==> src/rtl/mem_access_unit_if.sv <==
// Request/response and data-memory bus of the load/store unit.
// The master modport is the pipeline + memory side, the slave modport is the unit.
interface mem_access_unit_if #(
  parameter int ADDRESS_WIDTH = 32,
  parameter int DATA_WIDTH    = 32
) ();
  logic                     req_valid;
  logic                     req_ready;
  logic                     req_we;
  logic [2:0]               req_funct3;
  logic [ADDRESS_WIDTH-1:0] req_addr;
  logic [DATA_WIDTH-1:0]    req_wdata;
  logic                     resp_valid;
  logic [DATA_WIDTH-1:0]    resp_rdata;
  logic                     resp_err;
  logic [ADDRESS_WIDTH-1:0] mem_addr;
  logic                     mem_wr_en;
  logic [DATA_WIDTH-1:0]    mem_wdata;
  logic [DATA_WIDTH-1:0]    mem_rdata;

  modport master (
    output req_valid, req_we, req_funct3, req_addr, req_wdata, mem_rdata,
    input  req_ready, resp_valid, resp_rdata, resp_err, mem_addr, mem_wr_en, mem_wdata
  );

  modport slave (
    input  req_valid, req_we, req_funct3, req_addr, req_wdata, mem_rdata,
    output req_ready, resp_valid, resp_rdata, resp_err, mem_addr, mem_wr_en, mem_wdata
  );
endinterface

==> src/rtl/mem_access_unit.sv <==
// Load/store unit: word-wide memory accesses, load lane extraction/extension,
// two-cycle read-modify-write for SB/SH, error response for misaligned/illegal requests.
//
// state   | meaning
// S_IDLE  | ready; accepts loads, SW, errors (1 cycle) or starts an SB/SH merge
// S_WRITE | writes the merged word at the saved address; request port stalled
module mem_access_unit #(
  parameter int ADDRESS_WIDTH = 32,
  parameter int DATA_WIDTH    = 32
) (
  input  logic             clk,
  input  logic             rst_n,
  mem_access_unit_if.slave bus
);

  typedef enum logic {S_IDLE, S_WRITE} state_t;

  localparam logic [2:0] F3_B  = 3'b000;
  localparam logic [2:0] F3_H  = 3'b001;
  localparam logic [2:0] F3_W  = 3'b010;
  localparam logic [2:0] F3_BU = 3'b100;
  localparam logic [2:0] F3_HU = 3'b101;

  state_t                   r_state;
  logic                     r_resp_valid;
  logic                     r_resp_err;
  logic [DATA_WIDTH-1:0]    r_resp_rdata;
  logic [ADDRESS_WIDTH-1:0] r_save_addr;
  logic [DATA_WIDTH-1:0]    r_merge_word;

  logic                     w_idle;
  logic                     w_accept;
  logic                     w_illegal;
  logic                     w_misalign;
  logic                     w_err;
  logic                     w_is_sw;
  logic [ADDRESS_WIDTH-1:0] w_word_addr;
  logic [7:0]               w_byte;
  logic [15:0]              w_half;
  logic [DATA_WIDTH-1:0]    w_load_data;
  logic [DATA_WIDTH-1:0]    w_merged;

  assign w_idle      = (r_state == S_IDLE);
  assign w_accept    = rst_n && w_idle && bus.req_valid;
  assign w_word_addr = {bus.req_addr[ADDRESS_WIDTH-1:2], 2'b00};
  assign w_err       = w_illegal || w_misalign;
  assign w_is_sw     = bus.req_we && (bus.req_funct3 == F3_W);

  always_comb begin
    w_illegal = 1'b1;
    case (bus.req_funct3)
      F3_B, F3_H, F3_W: w_illegal = 1'b0;
      F3_BU, F3_HU:     w_illegal = bus.req_we;
      default:          w_illegal = 1'b1;
    endcase
  end

  always_comb begin
    w_misalign = 1'b0;
    case (bus.req_funct3[1:0])
      2'b01:   w_misalign = bus.req_addr[0];
      2'b10:   w_misalign = (bus.req_addr[1:0] != 2'b00);
      default: w_misalign = 1'b0;
    endcase
  end

  always_comb begin
    w_byte = bus.mem_rdata[7:0];
    case (bus.req_addr[1:0])
      2'd0:    w_byte = bus.mem_rdata[7:0];
      2'd1:    w_byte = bus.mem_rdata[15:8];
      2'd2:    w_byte = bus.mem_rdata[23:16];
      default: w_byte = bus.mem_rdata[31:24];
    endcase
  end

  assign w_half = bus.req_addr[1] ? bus.mem_rdata[31:16] : bus.mem_rdata[15:0];

  always_comb begin
    w_load_data = '0;
    case (bus.req_funct3)
      F3_B:    w_load_data = {{24{w_byte[7]}}, w_byte};
      F3_H:    w_load_data = {{16{w_half[15]}}, w_half};
      F3_W:    w_load_data = bus.mem_rdata;
      F3_BU:   w_load_data = {24'h0, w_byte};
      F3_HU:   w_load_data = {16'h0, w_half};
      default: w_load_data = '0;
    endcase
  end

  // Only consulted for a legal SB/SH, so funct3[0] alone tells byte from half.
  always_comb begin
    w_merged = bus.mem_rdata;
    if (!bus.req_funct3[0]) begin
      case (bus.req_addr[1:0])
        2'd0:    w_merged[7:0]   = bus.req_wdata[7:0];
        2'd1:    w_merged[15:8]  = bus.req_wdata[7:0];
        2'd2:    w_merged[23:16] = bus.req_wdata[7:0];
        default: w_merged[31:24] = bus.req_wdata[7:0];
      endcase
    end else if (bus.req_addr[1]) begin
      w_merged[31:16] = bus.req_wdata[15:0];
    end else begin
      w_merged[15:0] = bus.req_wdata[15:0];
    end
  end

  assign bus.req_ready  = rst_n && w_idle;
  assign bus.mem_addr   = w_idle ? w_word_addr : r_save_addr;
  assign bus.mem_wdata  = w_idle ? bus.req_wdata : r_merge_word;
  assign bus.mem_wr_en  = rst_n && (!w_idle || (w_accept && !w_err && w_is_sw));
  assign bus.resp_valid = r_resp_valid;
  assign bus.resp_err   = r_resp_err;
  assign bus.resp_rdata = r_resp_rdata;

  always_ff @(posedge clk) begin
    if (!rst_n) begin
      r_state      <= S_IDLE;
      r_resp_valid <= 1'b0;
      r_resp_err   <= 1'b0;
      r_resp_rdata <= '0;
      r_save_addr  <= '0;
      r_merge_word <= '0;
    end else begin
      r_resp_valid <= 1'b0;
      case (r_state)
        S_IDLE: begin
          if (bus.req_valid) begin
            if (w_err) begin
              r_resp_valid <= 1'b1;
              r_resp_err   <= 1'b1;
              r_resp_rdata <= '0;
            end else if (!bus.req_we) begin
              r_resp_valid <= 1'b1;
              r_resp_err   <= 1'b0;
              r_resp_rdata <= w_load_data;
            end else if (w_is_sw) begin
              r_resp_valid <= 1'b1;
              r_resp_err   <= 1'b0;
              r_resp_rdata <= '0;
            end else begin
              r_save_addr  <= w_word_addr;
              r_merge_word <= w_merged;
              r_state      <= S_WRITE;
            end
          end
        end
        S_WRITE: begin
          r_state      <= S_IDLE;
          r_resp_valid <= 1'b1;
          r_resp_err   <= 1'b0;
          r_resp_rdata <= '0;
        end
        default: r_state <= S_IDLE;
      endcase
    end
  end

endmodule

==> src/flat_wrapper.sv <==
// flat-port wrapper written by rule: the top's interface ports become plain ports
module mem_access_unit_flat 
#(
  parameter int ADDRESS_WIDTH = 32,
  parameter int DATA_WIDTH    = 32
)
  (clk, rst_n, bus_req_valid, bus_req_we, bus_req_funct3, bus_req_addr, bus_req_wdata, bus_mem_rdata, bus_req_ready, bus_resp_valid, bus_resp_rdata, bus_resp_err, bus_mem_addr, bus_mem_wr_en, bus_mem_wdata);
  mem_access_unit_if #(.ADDRESS_WIDTH(ADDRESS_WIDTH), .DATA_WIDTH(DATA_WIDTH)) bus_i ();
  input  logic clk;
  input  logic rst_n;
  input wire logic [$bits(bus_i.req_valid)-1:0] bus_req_valid;
  input wire logic [$bits(bus_i.req_we)-1:0] bus_req_we;
  input wire logic [$bits(bus_i.req_funct3)-1:0] bus_req_funct3;
  input wire logic [$bits(bus_i.req_addr)-1:0] bus_req_addr;
  input wire logic [$bits(bus_i.req_wdata)-1:0] bus_req_wdata;
  input wire logic [$bits(bus_i.mem_rdata)-1:0] bus_mem_rdata;
  output wire logic [$bits(bus_i.req_ready)-1:0] bus_req_ready;
  output wire logic [$bits(bus_i.resp_valid)-1:0] bus_resp_valid;
  output wire logic [$bits(bus_i.resp_rdata)-1:0] bus_resp_rdata;
  output wire logic [$bits(bus_i.resp_err)-1:0] bus_resp_err;
  output wire logic [$bits(bus_i.mem_addr)-1:0] bus_mem_addr;
  output wire logic [$bits(bus_i.mem_wr_en)-1:0] bus_mem_wr_en;
  output wire logic [$bits(bus_i.mem_wdata)-1:0] bus_mem_wdata;
  assign bus_i.req_valid = bus_req_valid;
  assign bus_i.req_we = bus_req_we;
  assign bus_i.req_funct3 = bus_req_funct3;
  assign bus_i.req_addr = bus_req_addr;
  assign bus_i.req_wdata = bus_req_wdata;
  assign bus_i.mem_rdata = bus_mem_rdata;
  assign bus_req_ready = bus_i.req_ready;
  assign bus_resp_valid = bus_i.resp_valid;
  assign bus_resp_rdata = bus_i.resp_rdata;
  assign bus_resp_err = bus_i.resp_err;
  assign bus_mem_addr = bus_i.mem_addr;
  assign bus_mem_wr_en = bus_i.mem_wr_en;
  assign bus_mem_wdata = bus_i.mem_wdata;
  mem_access_unit #(.ADDRESS_WIDTH(ADDRESS_WIDTH), .DATA_WIDTH(DATA_WIDTH)) u_core (.clk(clk), .rst_n(rst_n), .bus(bus_i));
endmodule
==> config.mk <==
export PLATFORM = ihp-sg13g2
export DESIGN_NAME = mem_access_unit_flat
export DESIGN_NICKNAME = d
export VERILOG_FILES = /design/src/rtl/mem_access_unit_if.sv /design/src/rtl/mem_access_unit.sv /design/src/flat_wrapper.sv
export SDC_FILE = /design/constraint.sdc
export NUM_CORES = 1
export LEC_CHECK = 0
export ABC_AREA = 1
export BUFFER_PORTS_ARGS = -buffer_cell sg13g2_buf_1
export CAP_MARGIN = 20
export CORE_MARGIN = 17
export CORE_UTILIZATION = 30
export CTS_BUF_LIST = sg13g2_buf_16
export CTS_CLUSTER_SIZE = 5
export DETAILED_ROUTE_END_ITERATION = 10
export REMOVE_ABC_BUFFERS = 1
export SETUP_SLACK_MARGIN = 0.5
export SLEW_MARGIN = 0
export SYNTH_ARGS = -nofsm -noshare
export SYNTH_HDL_FRONTEND = slang
export SYNTH_SLANG_ARGS = --single-unit
==> constraint.sdc <==
create_clock -name clk -period 1.5 [get_ports clk]
set_clock_uncertainty 0.1 [all_clocks]
set_input_delay 0.15 -clock clk [delete_from_list [all_inputs] [get_ports clk]]
set_output_delay 0.15 -clock clk [all_outputs]
set_load 0.02 [all_outputs]
==> impl_results.md, run 1 <==
- Status: finished with violations
- Failing checks: max-fanout violations
- Cell row count: 51
- Combinational fraction of design power: 14.7%
- Sequential cell area fraction in the yosys report: 41.0%
- Min Tclk post-route: 1.22 ns
- Worst skew pair latency: 0.22 ns
- Syn avg cell area: 13.6 sq um
- Share of layout cells above drive strength 1: 26.3%
- Int Power: 5.71 mW
- Routed wl Metal3: 13,200 um
- Worst-path clk slew: 0.03 ns
- CTS tree: built
- DP Wirelength: 26,900 um
- Layout Nets: 1,370
- Slew margin rel.: 85.9%
- Die height: 231 um
- # port buffers: 200
- Initial antenna violation count: 0
- Crit path required time: 1.49 ns
- RSZ-0062 raised after global routing: yes
- NetSw: 1.42 mW
- Area grow syn2layout: 52.1%
- Fmax achieved: 819 MHz
- Post-route clock period utilization: 81.4%
- First-pass GRT wire length: 49,900 um
- Slowest CP cell: nand3_1
- Routed wire length: 33,800 um
- Antenna Cells: 0
- Share of the synthesized area in the top cell type: 41.0%
- Min Hold Slack: 0.0263 ns
- Die Wd: 231 um
- CP Buf/Inv Count: 5
- Initial core utilization: 30.6%
- Largest buffer count on any clock path: 2
- Routed Antenna Nets: 0
- Distinct cells, synth: 24
- Final cell count without fillers: 1,280
- Reg2reg setup slack: 0.34 ns
- Routed wire per std cell: 26.4 um
- Reg power frac: 50.4%
- Clock power frac: 34.9%
- Max-fanout violation count: 1
- CP Max Fanout: 5
- Arrival time worst endpoint: 1.21 ns
- Peak supply drop: 8260 uV
- CP max stage delay: 0.14 ns
- Total CTS buffers: 17
- 1st-pass router iterations: 5
- Placed cell count: 1,208
- DRC viols: 0
- Startpoint types: input pin
- Cell area after synthesis: 11,600 sq um
- Synth area leaders: dfrbpq_1 (41%), nand2_1 (11%), a21oi_1 (9.1%)
- Final slew viol count: 0
- Leakage Power: 1390 nW
- Overall Global Routing Usage: 8.11%
- PD cells: 404 nW/um^2
- Routed vias/inst: 5.58
- Clock root cell: buf_16
- Vias in the first global route: 6,949
- Worst Setup Path Type: in -> reg
- WL Metal2: 18,800 um
- # clock sinks: 97
- Hold crit path type: in -> reg
- Metal4 wire len: 1850 um
- Max_cap viols: 0
- Final hold vios: 0
- Syn. warnings: 1
- Family with the most delay on the worst path: simple AND/OR/NAND/NOR gates
- Worst setup EP type: register
- Synth Register Bits: 97
- Largest net degree at the start of global routing: 17
- Grt ovf: 0
- Syn Inst Count: 851
- Tapcells: 0
- Final setup viols: 0
- H-tree levels: 4
- Switch share: 20.0%
- # IOs: 203
- Critical path cell sequence: buf_16 -> nor2_2 -> nand3_1 -> nand2_2 -> nand3_1 -> inv_2 -> nand2_2 -> buf_8 -> buf_2 -> buf_2 -> nor2_1 -> a21oi_1 -> nor2_1
- Iter 0 DRT Violations: 625
- Cell accounting for the most synthesized area: dfrbpq_1
- Most common cell in the netlist: nand2_1
- Core footprint: 37,800 sq um
- Worst slew pin tran: 0.353 ns
- Overall power: 7.13 mW
- Gpl congestion: 0.515
- Post-synth top cells: nand2_1 (181), a21oi_1 (116), dfrbpq_1 (97), nand3_1 (95), nor2_1 (75)
- Die area: 53,200 sq um
- Top_reg_cell synth: dfrbpq_1
- Routed vias: 7,146
-- routing by layer --
layer | vias up | part of all wire [%] | global-route usage (%)
Metal5 | - | 0.047 | 0
Metal2 | 3213 | 56 | 21.9
Metal1 | 3691 | - | -
Metal3 | 240 | 39 | 11.5
Metal4 | 2 | 5.5 | 0.219
-- worst min-delay path, delay by kind of cell --
| family | cells | cell delay [ns] |
|---|---|---|
| AOI/OAI and AO/OA | 1 | 0.05 |
| buffers and inverters | 1 | 0.06 |
| and+or+nand+nor | 1 | 0.05 |
-- stage by stage --
step / util, % / setup TNS [ns] / worst slack (ns) / instance area (sq um)
global route: 46.6 / 0 / 0.223 / 17600
CTS: 42.9 / 0 / 0.281 / 16200
finish: 46.6 / 0 / 0.279 / 17600
global placement: 37.4 / -0.193 / -0.0421 / 14200
floorplan: - / -184.82 / -2.19 / 11600
detailed placement: 37.4 / -0.237 / -0.0541 / 14200
-- sequential cells by signal, summed over array words and instances, names as in the netlist --
register and flops:
u_core.bus.resp_err 1, u_core.bus.resp_rdata 32, u_core.bus.resp_valid 1, u_core.r_merge_word 32
u_core.r_save_addr 30, u_core.r_state 1
-- cell families after synthesis --
group / Yosys count / synth area share, %
AO/OA/AOI/OAI: 211 / 17.4
multiplexers: 47 / 7.35
AND/OR/NAND/NOR: 380 / 26.0
flip-flops: 97 / 41.0
other: 2 / 0.125
buffers and inverters: 114 / 8.15
-- cells in the final DEF (no fill, tap or decap), types with 2 or more instances in the layout --
| master | count |
|---|---|
| inv_2 | 5 |
| tielo | 2 |
| nor3_1 | 8 |
| buf_8 | 33 |
| a21o_1 | 7 |
| mux2_1 | 47 |
| nand2_2 | 52 |
| buf_1 | 210 |
| a21oi_1 | 72 |
| dfrbpq_1 | 96 |
| a21oi_2 | 54 |
| buf_2 | 89 |
| buf_16 | 48 |
| dlygate4sd3_1 | 2 |
| nand3_1 | 95 |
| nand2_1 | 133 |
| o21ai_1 | 66 |
| nor2_2 | 44 |
| inv_4 | 3 |
| tiehi | 97 |
| nor2_1 | 44 |
| buf_4 | 6 |
| inv_1 | 50 |
| a22oi_1 | 12 |
-- cell type report --
type	instances	area [sq um]
tie	99	719
sequential	97	4750
timing repair buffer	371	4640
clock inverter	15	81.6
inverter	43	259
fill	2259	20200
multi-input combinational	638	6420
clock buffer	17	771
-- final timing paths --
| path | start | to | cells after the start |
|---|---|---|---|
| max | bus_req_funct3[2] | u_core.r_merge_word[22]$_SDFFE_PN0P_ | 13 |
| min | bus_req_addr[2] | u_core.r_save_addr[2]$_SDFFE_PN0P_ | 3 |
| max reg2reg | u_core.r_state$_SDFF_PP0_ | u_core.r_merge_word[22]$_SDFFE_PN0P_ | 8 |
| min reg2reg | u_core.bus.resp_err$_SDFFE_PN0P_ | u_core.bus.resp_err$_SDFFE_PN0P_ | 2 |
-- timing repair --
item | in CTS | in global routing
gates resized for setup | 205 | 170
hold buffers | 0 | 2
endpoints found under the hold margin | 0 | 2
setup buffers | 23 | 15
setup endpoints to repair | 159 | 161
pin swaps | 37 | 45
-- power groups by stage --
| stage | Clock [mW] | Combinational [mW] | Sequential (mW) |
|---|---|---|---|
| after floorplan | 0 | 0.416 | 3.63 |
| after global placement | 0 | 0.764 | 3.62 |
| after detailed placement | 0 | 0.770 | 3.62 |
| after CTS | 2.55 | 0.905 | 3.59 |
| after global routing | 2.64 | 1.13 | 3.60 |
| final | 2.49 | 1.05 | 3.60 |
(Power assumes the default switching activity.)
==> inputs of run 2 (changes only) <==
==> constraint.sdc (replaced) <==
create_clock -name clk -period 1.1 [get_ports clk]
set_clock_uncertainty 0.1 [all_clocks]
set_input_delay 0.11 -clock clk [delete_from_list [all_inputs] [get_ports clk]]
set_output_delay 0.11 -clock clk [all_outputs]
set_load 0.02 [all_outputs]
==> run 2 against run 1 <==
The run ends with negative hold slack, max-fanout violations, negative setup slack unresolved. Setup slack got worse by 0.36 ns. Core utilization increased by 1.6 points. Clock power is 37% higher. Via count up 0.99%. Flip-flop and latch count did not move. Wire length increased by 1.0%. Sequential power increased by 36%. Non-clock buffer count increased by 48. Critical endpoint is now bus_mem_addr[25].
==> impl_results.md, run 2 (same netlist as run 1, synthesis figures left out) <==
- Status: finished with violations
- Failing checks: negative hold slack, max-fanout violations, negative setup slack
- DP Wirelength: 27,500 um (+2.3%)
- Place WS: -0.350 ns (-0.296 ns)
- Initial core utilization: 30.6% (unchanged)
- Routed Antenna Nets: 0 (unchanged)
- Worst skew pair latency: 0.21 ns (about the same)
- H-tree levels: 4 (unchanged)
- Die area: 53,200 sq um (unchanged)
- Initial antenna violation count: 0 (unchanged)
- Register Area: 4810 sq um (+1.3%)
- Share of layout cells above drive strength 1: 27.0% (+0.63 points)
- Most common cell after layout, fill and taps aside: buf_1
- Max-fanout violation count: 1 (unchanged)
- Routed wl Metal3: 13,300 um (+1.3%)
- Slew margin rel.: 91.4% (+5.5 points)
- Leading cell types in the layout, fill and taps excluded: buf_1 (214), nand2_1 (144), tiehi (97)
- Routed vias/inst: 5.43 (-2.7%)
- Grt ovf: 0 (unchanged)
- Top Metal Used: Metal5
- Peak supply drop: 14,800 uV (+80%)
- Routed wire length: 34,100 um (+1.0%)
- Largest net degree at the start of global routing: 17 (unchanged)
- Fin area: 18,200 sq um (+3.4%)
- # port buffers: 200 (unchanged)
- Setup Total Neg Slack: -4.07 ns (-4.07 ns)
- Area of the multi-input gates: 6190 sq um (-3.6%)
- Leakage Power: 1370 nW (-1.4%)
- Final slew viol count: 0 (unchanged)
- Iter 0 DRT Violations: 571 (-8.6%)
- Vias in the first global route: 7,192 (+3.5%)
- Min Tclk post-route: 1.18 ns
- Layout Nets: 1,418 (+3.5%)
- Routed wire per std cell: 25.7 um (-2.6%)
- Hold crit path type: in -> reg
- Fillcell total: 2,252 (-0.31%)
- Gpl congestion: 0.522 (+1.2%)
- First-pass GRT wire length: 50,800 um (+1.8%)
- Crit path required time: 0.89 ns (-0.60 ns)
- Worst setup EP type: output port
- Worst-path clk slew: 0.03 ns (about the same)
- Antenna Cells: 0 (unchanged)
- Worst Setup Path Type: reg -> out
- Clock root cell: buf_16
- Min Hold Slack: -0.0160 ns (-0.0424 ns)
- 1st-pass router iterations: 5 (unchanged)
- DRC viols: 0 (unchanged)
- Fmax achieved: 847 MHz
- Die Wd: 231 um (unchanged)
- Worst slew pin tran: 0.215 ns (-0.137 ns)
- # IOs: 203 (unchanged)
- Die height: 231 um (unchanged)
- Max_cap viols: 0 (unchanged)
- Startpoint types: register
- # clock sinks: 97 (unchanged)
- Metal4 wire len: 1490 um (-19%)
- Core footprint: 37,800 sq um (unchanged)
- Post-route clock period utilization: 107%
- PD cells: 535 nW/um^2 (+32%)
- Final worst slack: -0.0807 ns (-0.359 ns)
- Area grow syn2layout: 57.2%
- CP Max Fanout: 8 (+3)
- Total CTS buffers: 17 (unchanged)
- Overall Global Routing Usage: 8.27% (+0.16 points)
- Arrival time worst endpoint: 0.97 ns (-0.24 ns)
- Tapcells: 0 (unchanged)
- Routed vias: 7,217 (+0.99%)
- RSZ-0062 raised after global routing: yes
- Final setup viols: 100 (+100)
- CTS tree: built
- Largest buffer count on any clock path: 2 (unchanged)
- Placed instance area: 14,900 sq um (+5.3%)
- WL Metal2: 19,300 um (+2.8%)
- Final hold vios: 20 (+20)
- Cell row count: 51 (unchanged)
-- run 2: cell types whose count changed in the layout (fill, tap and decap cells not counted), sizes merged --
cell / before / now
buf: 386 / 436
dlygate4sd3: 2 / 0
-- run 2: metrics by stage --
step           total power [mW]  utilization (%)  cells  hold slack (ns)
5_1_grt                    10.1             48.2   1328          -0.0357
6_report                   9.76             48.2   1328          -0.0160
3_5_place_dp               6.09             39.4   1255            0.192
4_1_cts                    9.72             45.9   1309          -0.0490
2_1_floorplan              5.52                -    877            0.124
3_3_place_gp               6.08             39.3   1252            0.188
-- run 2: power breakdown --
part	internal [mW]	switching [mW]
Combinational	0.660	0.774
Clock	2.27	1.14
Sequential	4.88	0.0303
Total	7.81	1.94
-- run 2: layer usage --
metal	global-route usage, %	vias to the layer above
Metal4	0.138	4
Metal3	11.8	208
Metal1	-	3782
Metal2	22.3	3223
Metal5	0	-
-- run 2: timing repair --
| item | in CTS | in global routing |
|---|---|---|
| resized for setup | 265 | 78 |
| setup buffers | 22 | 19 |
| hold endpoints to repair | 29 | 26 |
| pin swaps | 41 | 15 |
| endpoints found under the setup margin | 195 | 195 |
-- run 2: worst max-delay path, stage by stage, from the launching register on --
cell	delay [ns]
dfrbpq_2	0.22
buf_16	0.10
buf_16	0.09
buf_16	0.07
mux2_1	0.16
buf_2	0.11
-- run 2: final cells by class --
| type | instances | area share (%) |
|---|---|---|
| multi-input cells | 638 | 33.9 |
| repair buffers | 419 | 29.7 |
| flip-flops and latches | 97 | 26.4 |
| clock buffers | 17 | 4.23 |
| tie cells | 99 | 3.94 |
| inverters | 43 | 1.36 |
| clock inverters | 15 | 0.448 |
-- run 2: path summary, 6_finish.rpt --
path	cells after the start	end	slack (ns)	start
worst min-delay path	3	u_core.r_save_addr[2]$_SDFFE_PN0P_	-0.02	bus_req_addr[2]
worst max-delay path	5	bus_mem_addr[25]	-0.08	u_core.r_state$_SDFF_PP0_
worst max register to register	7	u_core.r_merge_word[15]$_SDFFE_PN0P_	-0.06	u_core.r_state$_SDFF_PP0_
worst min register to register	2	u_core.r_save_addr[20]$_SDFFE_PN0P_	0.19	u_core.r_save_addr[20]$_SDFFE_PN0P_
==> inputs of run 3 (changes only) <==
--- a/config.mk
+++ b/config.mk
@@ -8,6 +8,7 @@
 export ABC_AREA = 1
 export BUFFER_PORTS_ARGS = -buffer_cell sg13g2_buf_1
 export CAP_MARGIN = 20
+export CORE_ASPECT_RATIO = 1.4
 export CORE_MARGIN = 17
 export CORE_UTILIZATION = 30
 export CTS_BUF_LIST = sg13g2_buf_16
@@ -19,3 +20,4 @@
 export SYNTH_ARGS = -nofsm -noshare
 export SYNTH_HDL_FRONTEND = slang
 export SYNTH_SLANG_ARGS = --single-unit
+export TNS_END_PERCENT = 10
==> constraint.sdc (replaced) <==
create_clock -name clk -period 1.3 [get_ports clk]
set_clock_uncertainty 0.1 [all_clocks]
set_input_delay 0.13 -clock clk [delete_from_list [all_inputs] [get_ports clk]]
set_output_delay 0.13 -clock clk [all_outputs]
set_load 0.02 [all_outputs]
==> run 3 against run 2 <==
The flow finishes with violations (max-fanout violations). Setup slack better by 0.16 ns. Critical path depth unchanged. Count of clock-buffer cells in the layout unchanged. First-iteration DRC count fell by 15%. Worst hold slack better by 0.043 ns. Combinational power is 22% lower. Flip-flop and latch count is the same. Largest cell class unchanged. Highest routed layer unchanged.
==> impl_results.md, run 3 (same netlist as run 1, synthesis figures left out) <==
- Reg2reg end: u_core.bus.resp_rdata[23]$_SDFFE_PN0P_
- Leakage Power: 1420 nW (+3.3%)
- Most Frequent Cell on Critical Path: buf_8
- Critical path cell sequence: buf_16 -> buf_8 -> buf_8 -> mux2_1 -> buf_2
- WHS Path Cells: 3 (unchanged)
- Fillcell total: 2,424 (+7.6%)
- Post-route clock period utilization: 93.6%
- Metal4 wire len: 2370 um (+59%)
- Routed wire length: 34,000 um (-0.42%)
- Final hold vios: 0 (-100%)
- DP Wirelength: 27,800 um (+1.2%)
- Final worst slack: 0.0826 ns (+0.163 ns)
- Setup Total Neg Slack: 0 ns (+4.07 ns)
- First-pass GRT wire length: 50,600 um (-0.32%)
- H-tree levels: 4 (unchanged)
- Die height: 267 um (+16%)
- Overall power: 8.17 mW (-16%)
- Routed wire per std cell: 25.6 um (-0.42%)
- Hold EP: u_core.r_save_addr[3]$_SDFFE_PN0P_
- Die Wd: 200 um (-13%)
- Overall Global Routing Usage: 8.39% (+0.12 points)
- Total CTS buffers: 17 (unchanged)
- Crit path required time: 1.07 ns (+0.18 ns)
- Hold crit path type: in -> reg
- Routed vias/inst: 5.49 (+1.1%)
- 1st-pass router iterations: 4 (-1)
- Antenna Cells: 0 (unchanged)
- Share of layout cells above drive strength 1: 14.2% (-13 points)
- Final setup viols: 0 (-100%)
- Worst slew pin tran: 0.302 ns (+0.0868 ns)
- Initial antenna violation count: 0 (unchanged)
- Routed Antenna Nets: 0 (unchanged)
- Worst-path clk slew: 0.03 ns (about the same)
- # port buffers: 200 (unchanged)
- Core footprint: 38,200 sq um (+0.89%)
- PD cells: 482 nW/um^2 (-10%)
- Largest buffer count on any clock path: 2 (unchanged)
- Area grow syn2layout: 46.3%
- Grt ovf: 0 (unchanged)
- WL Metal2: 18,100 um (-6.0%)
- Fmax achieved: 821 MHz
- Hold_sp: bus_req_addr[3]
- Worst Setup Path Type: reg -> out
- # IOs: 203 (unchanged)
- Place WS: -0.0701 ns (+0.280 ns)
- Clock root cell: buf_16
- Max-fanout violation count: 1 (unchanged)
- DRC viols: 0 (unchanged)
- Largest net degree at the start of global routing: 17 (unchanged)
- CTS tree: built
- Final slew viol count: 0 (unchanged)
- Slew margin rel.: 87.9% (-3.5 points)
- Initial core utilization: 30.4% (-0.27 points)
- Routed wl Metal3: 13,500 um (+1.1%)
- Reg2reg setup slack: 0.08 ns (+0.14 ns)
- Arrival time worst endpoint: 0.99 ns (+0.02 ns)
- CP max stage delay: 0.23 ns (about the same)
- Startpoint types: register
- Final cell count without fillers: 1,328 (unchanged)
- CP Max Fanout: 8 (unchanged)
- Placed cell count: 1,255 (unchanged)
- Min Tclk post-route: 1.22 ns
- RSZ-0062 raised after global routing: yes
- Leading cell types in the layout, fill and taps excluded: buf_1 (258), nand2_1 (177), a21oi_1 (115)
- Slowest CP cell: dfrbpq_2
- Most common cell after layout, fill and taps aside: buf_1
- Worst skew pair latency: 0.22 ns (about the same)
- Worst setup EP type: output port
- Failing checks: max-fanout violations
- Worst Reg-to-Reg Cells: 9 (+2)
- Area of the multi-input gates: 5920 sq um (-4.4%)
- Status: finished with violations
- Final Util: 44.4% (-3.8 points)
- Vias in the first global route: 7,205 (+0.18%)
- Layout Nets: 1,418 (unchanged)
- Die area: 53,400 sq um (+0.36%)
- Reg-to-Reg Start: u_core.r_state$_SDFF_PP0_
- Cell row count: 61 (+20%)
- Iter 0 DRT Violations: 484 (-15%)
- # clock sinks: 97 (unchanged)
- Gpl congestion: 0.539 (+3.3%)
- Register Area: 4750 sq um (-1.2%)
- Tapcells: 0 (unchanged)
- Max_cap viols: 0 (unchanged)
- Peak supply drop: 7420 uV (-50%)
- Routed vias: 7,296 (+1.1%)
run 3: cell types whose count changed in the layout (fill, tap and decap cells not counted), moves of 3 or more:
cell           change
buf_1             +44
buf_8             -43
dfrbpq_1          +33
dfrbpq_2          -33
nand2_1           +33
nand2_2           -33
dlygate4sd3_1     +29
buf_2             -28
a21oi_1           +25
a21oi_2           -25
buf_16            -14
buf_4             +12
inv_1              +3
inv_2              -3
run 3: what timing repair did:
| item | in CTS | in global routing |
|---|---|---|
| pin swaps | 1 | 5 |
| setup buffers | 5 | 7 |
| setup endpoints to repair | 184 | 194 |
| hold endpoints to repair | 29 | 0 |
| hold buffers | 29 | 0 |
| gates resized for setup | 67 | 23 |
run 3: worst max path at each step:
stage | slack, ns | endpoint | startpoint | depth (start not counted)
floorplan | -2.39 | u_core.r_merge_word[0]$_SDFFE_PN0P_ | u_core.r_state$_SDFF_PP0_ | 5
global placement | -0.08 | u_core.r_save_addr[16]$_SDFFE_PN0P_ | bus_req_funct3[0] | 11
detailed placement | -0.07 | u_core.r_save_addr[8]$_SDFFE_PN0P_ | bus_req_funct3[0] | 11
CTS | 0.06 | u_core.r_save_addr[31]$_SDFFE_PN0P_ | u_core.r_state$_SDFF_PP0_ | 7
global route | 0.006 | u_core.r_save_addr[29]$_SDFFE_PN0P_ | u_core.r_state$_SDFF_PP0_ | 9
finish | 0.08 | bus_mem_addr[14] | u_core.r_state$_SDFF_PP0_ | 5
run 3: report_power, final:
part / switching, mW / internal (mW)
Sequential: 0.0233 / 4.12
Clock: 0.983 / 1.92
Combinational: 0.628 / 0.493
run 3: final cells by class:
cell class	instances	area share, %
multi-input combinational	638	34.9
sequential	97	28.0
timing repair buffer	419	26.4
inverter	43	1.43
tie	99	4.24
clock inverter	15	0.481
clock buffer	17	4.55
run 3: critical path, delay by kind of cell, from the launching register on:
family	cells	cell delay, ns
buffers and inverters	4	0.38
DFF	1	0.23
muxes	1	0.17
run 3: routing by layer:
layer   part of all wire (%)  vias to the layer above  track usage [%]
Metal3                    40                      260             11.9
Metal2                    53                     3253             21.9
Metal1                     -                     3781                -
Metal4                   7.0                        2            0.829
Metal5                0.0029                        -                0
run 3: per-stage QoR:
step	hold slack, ns	area [sq um]
after global routing	0.0151	17000
after global placement	0.184	15000
after floorplan	0.144	11600
after CTS	0.00101	16700
final	0.0269	17000
after detailed placement	0.189	15000
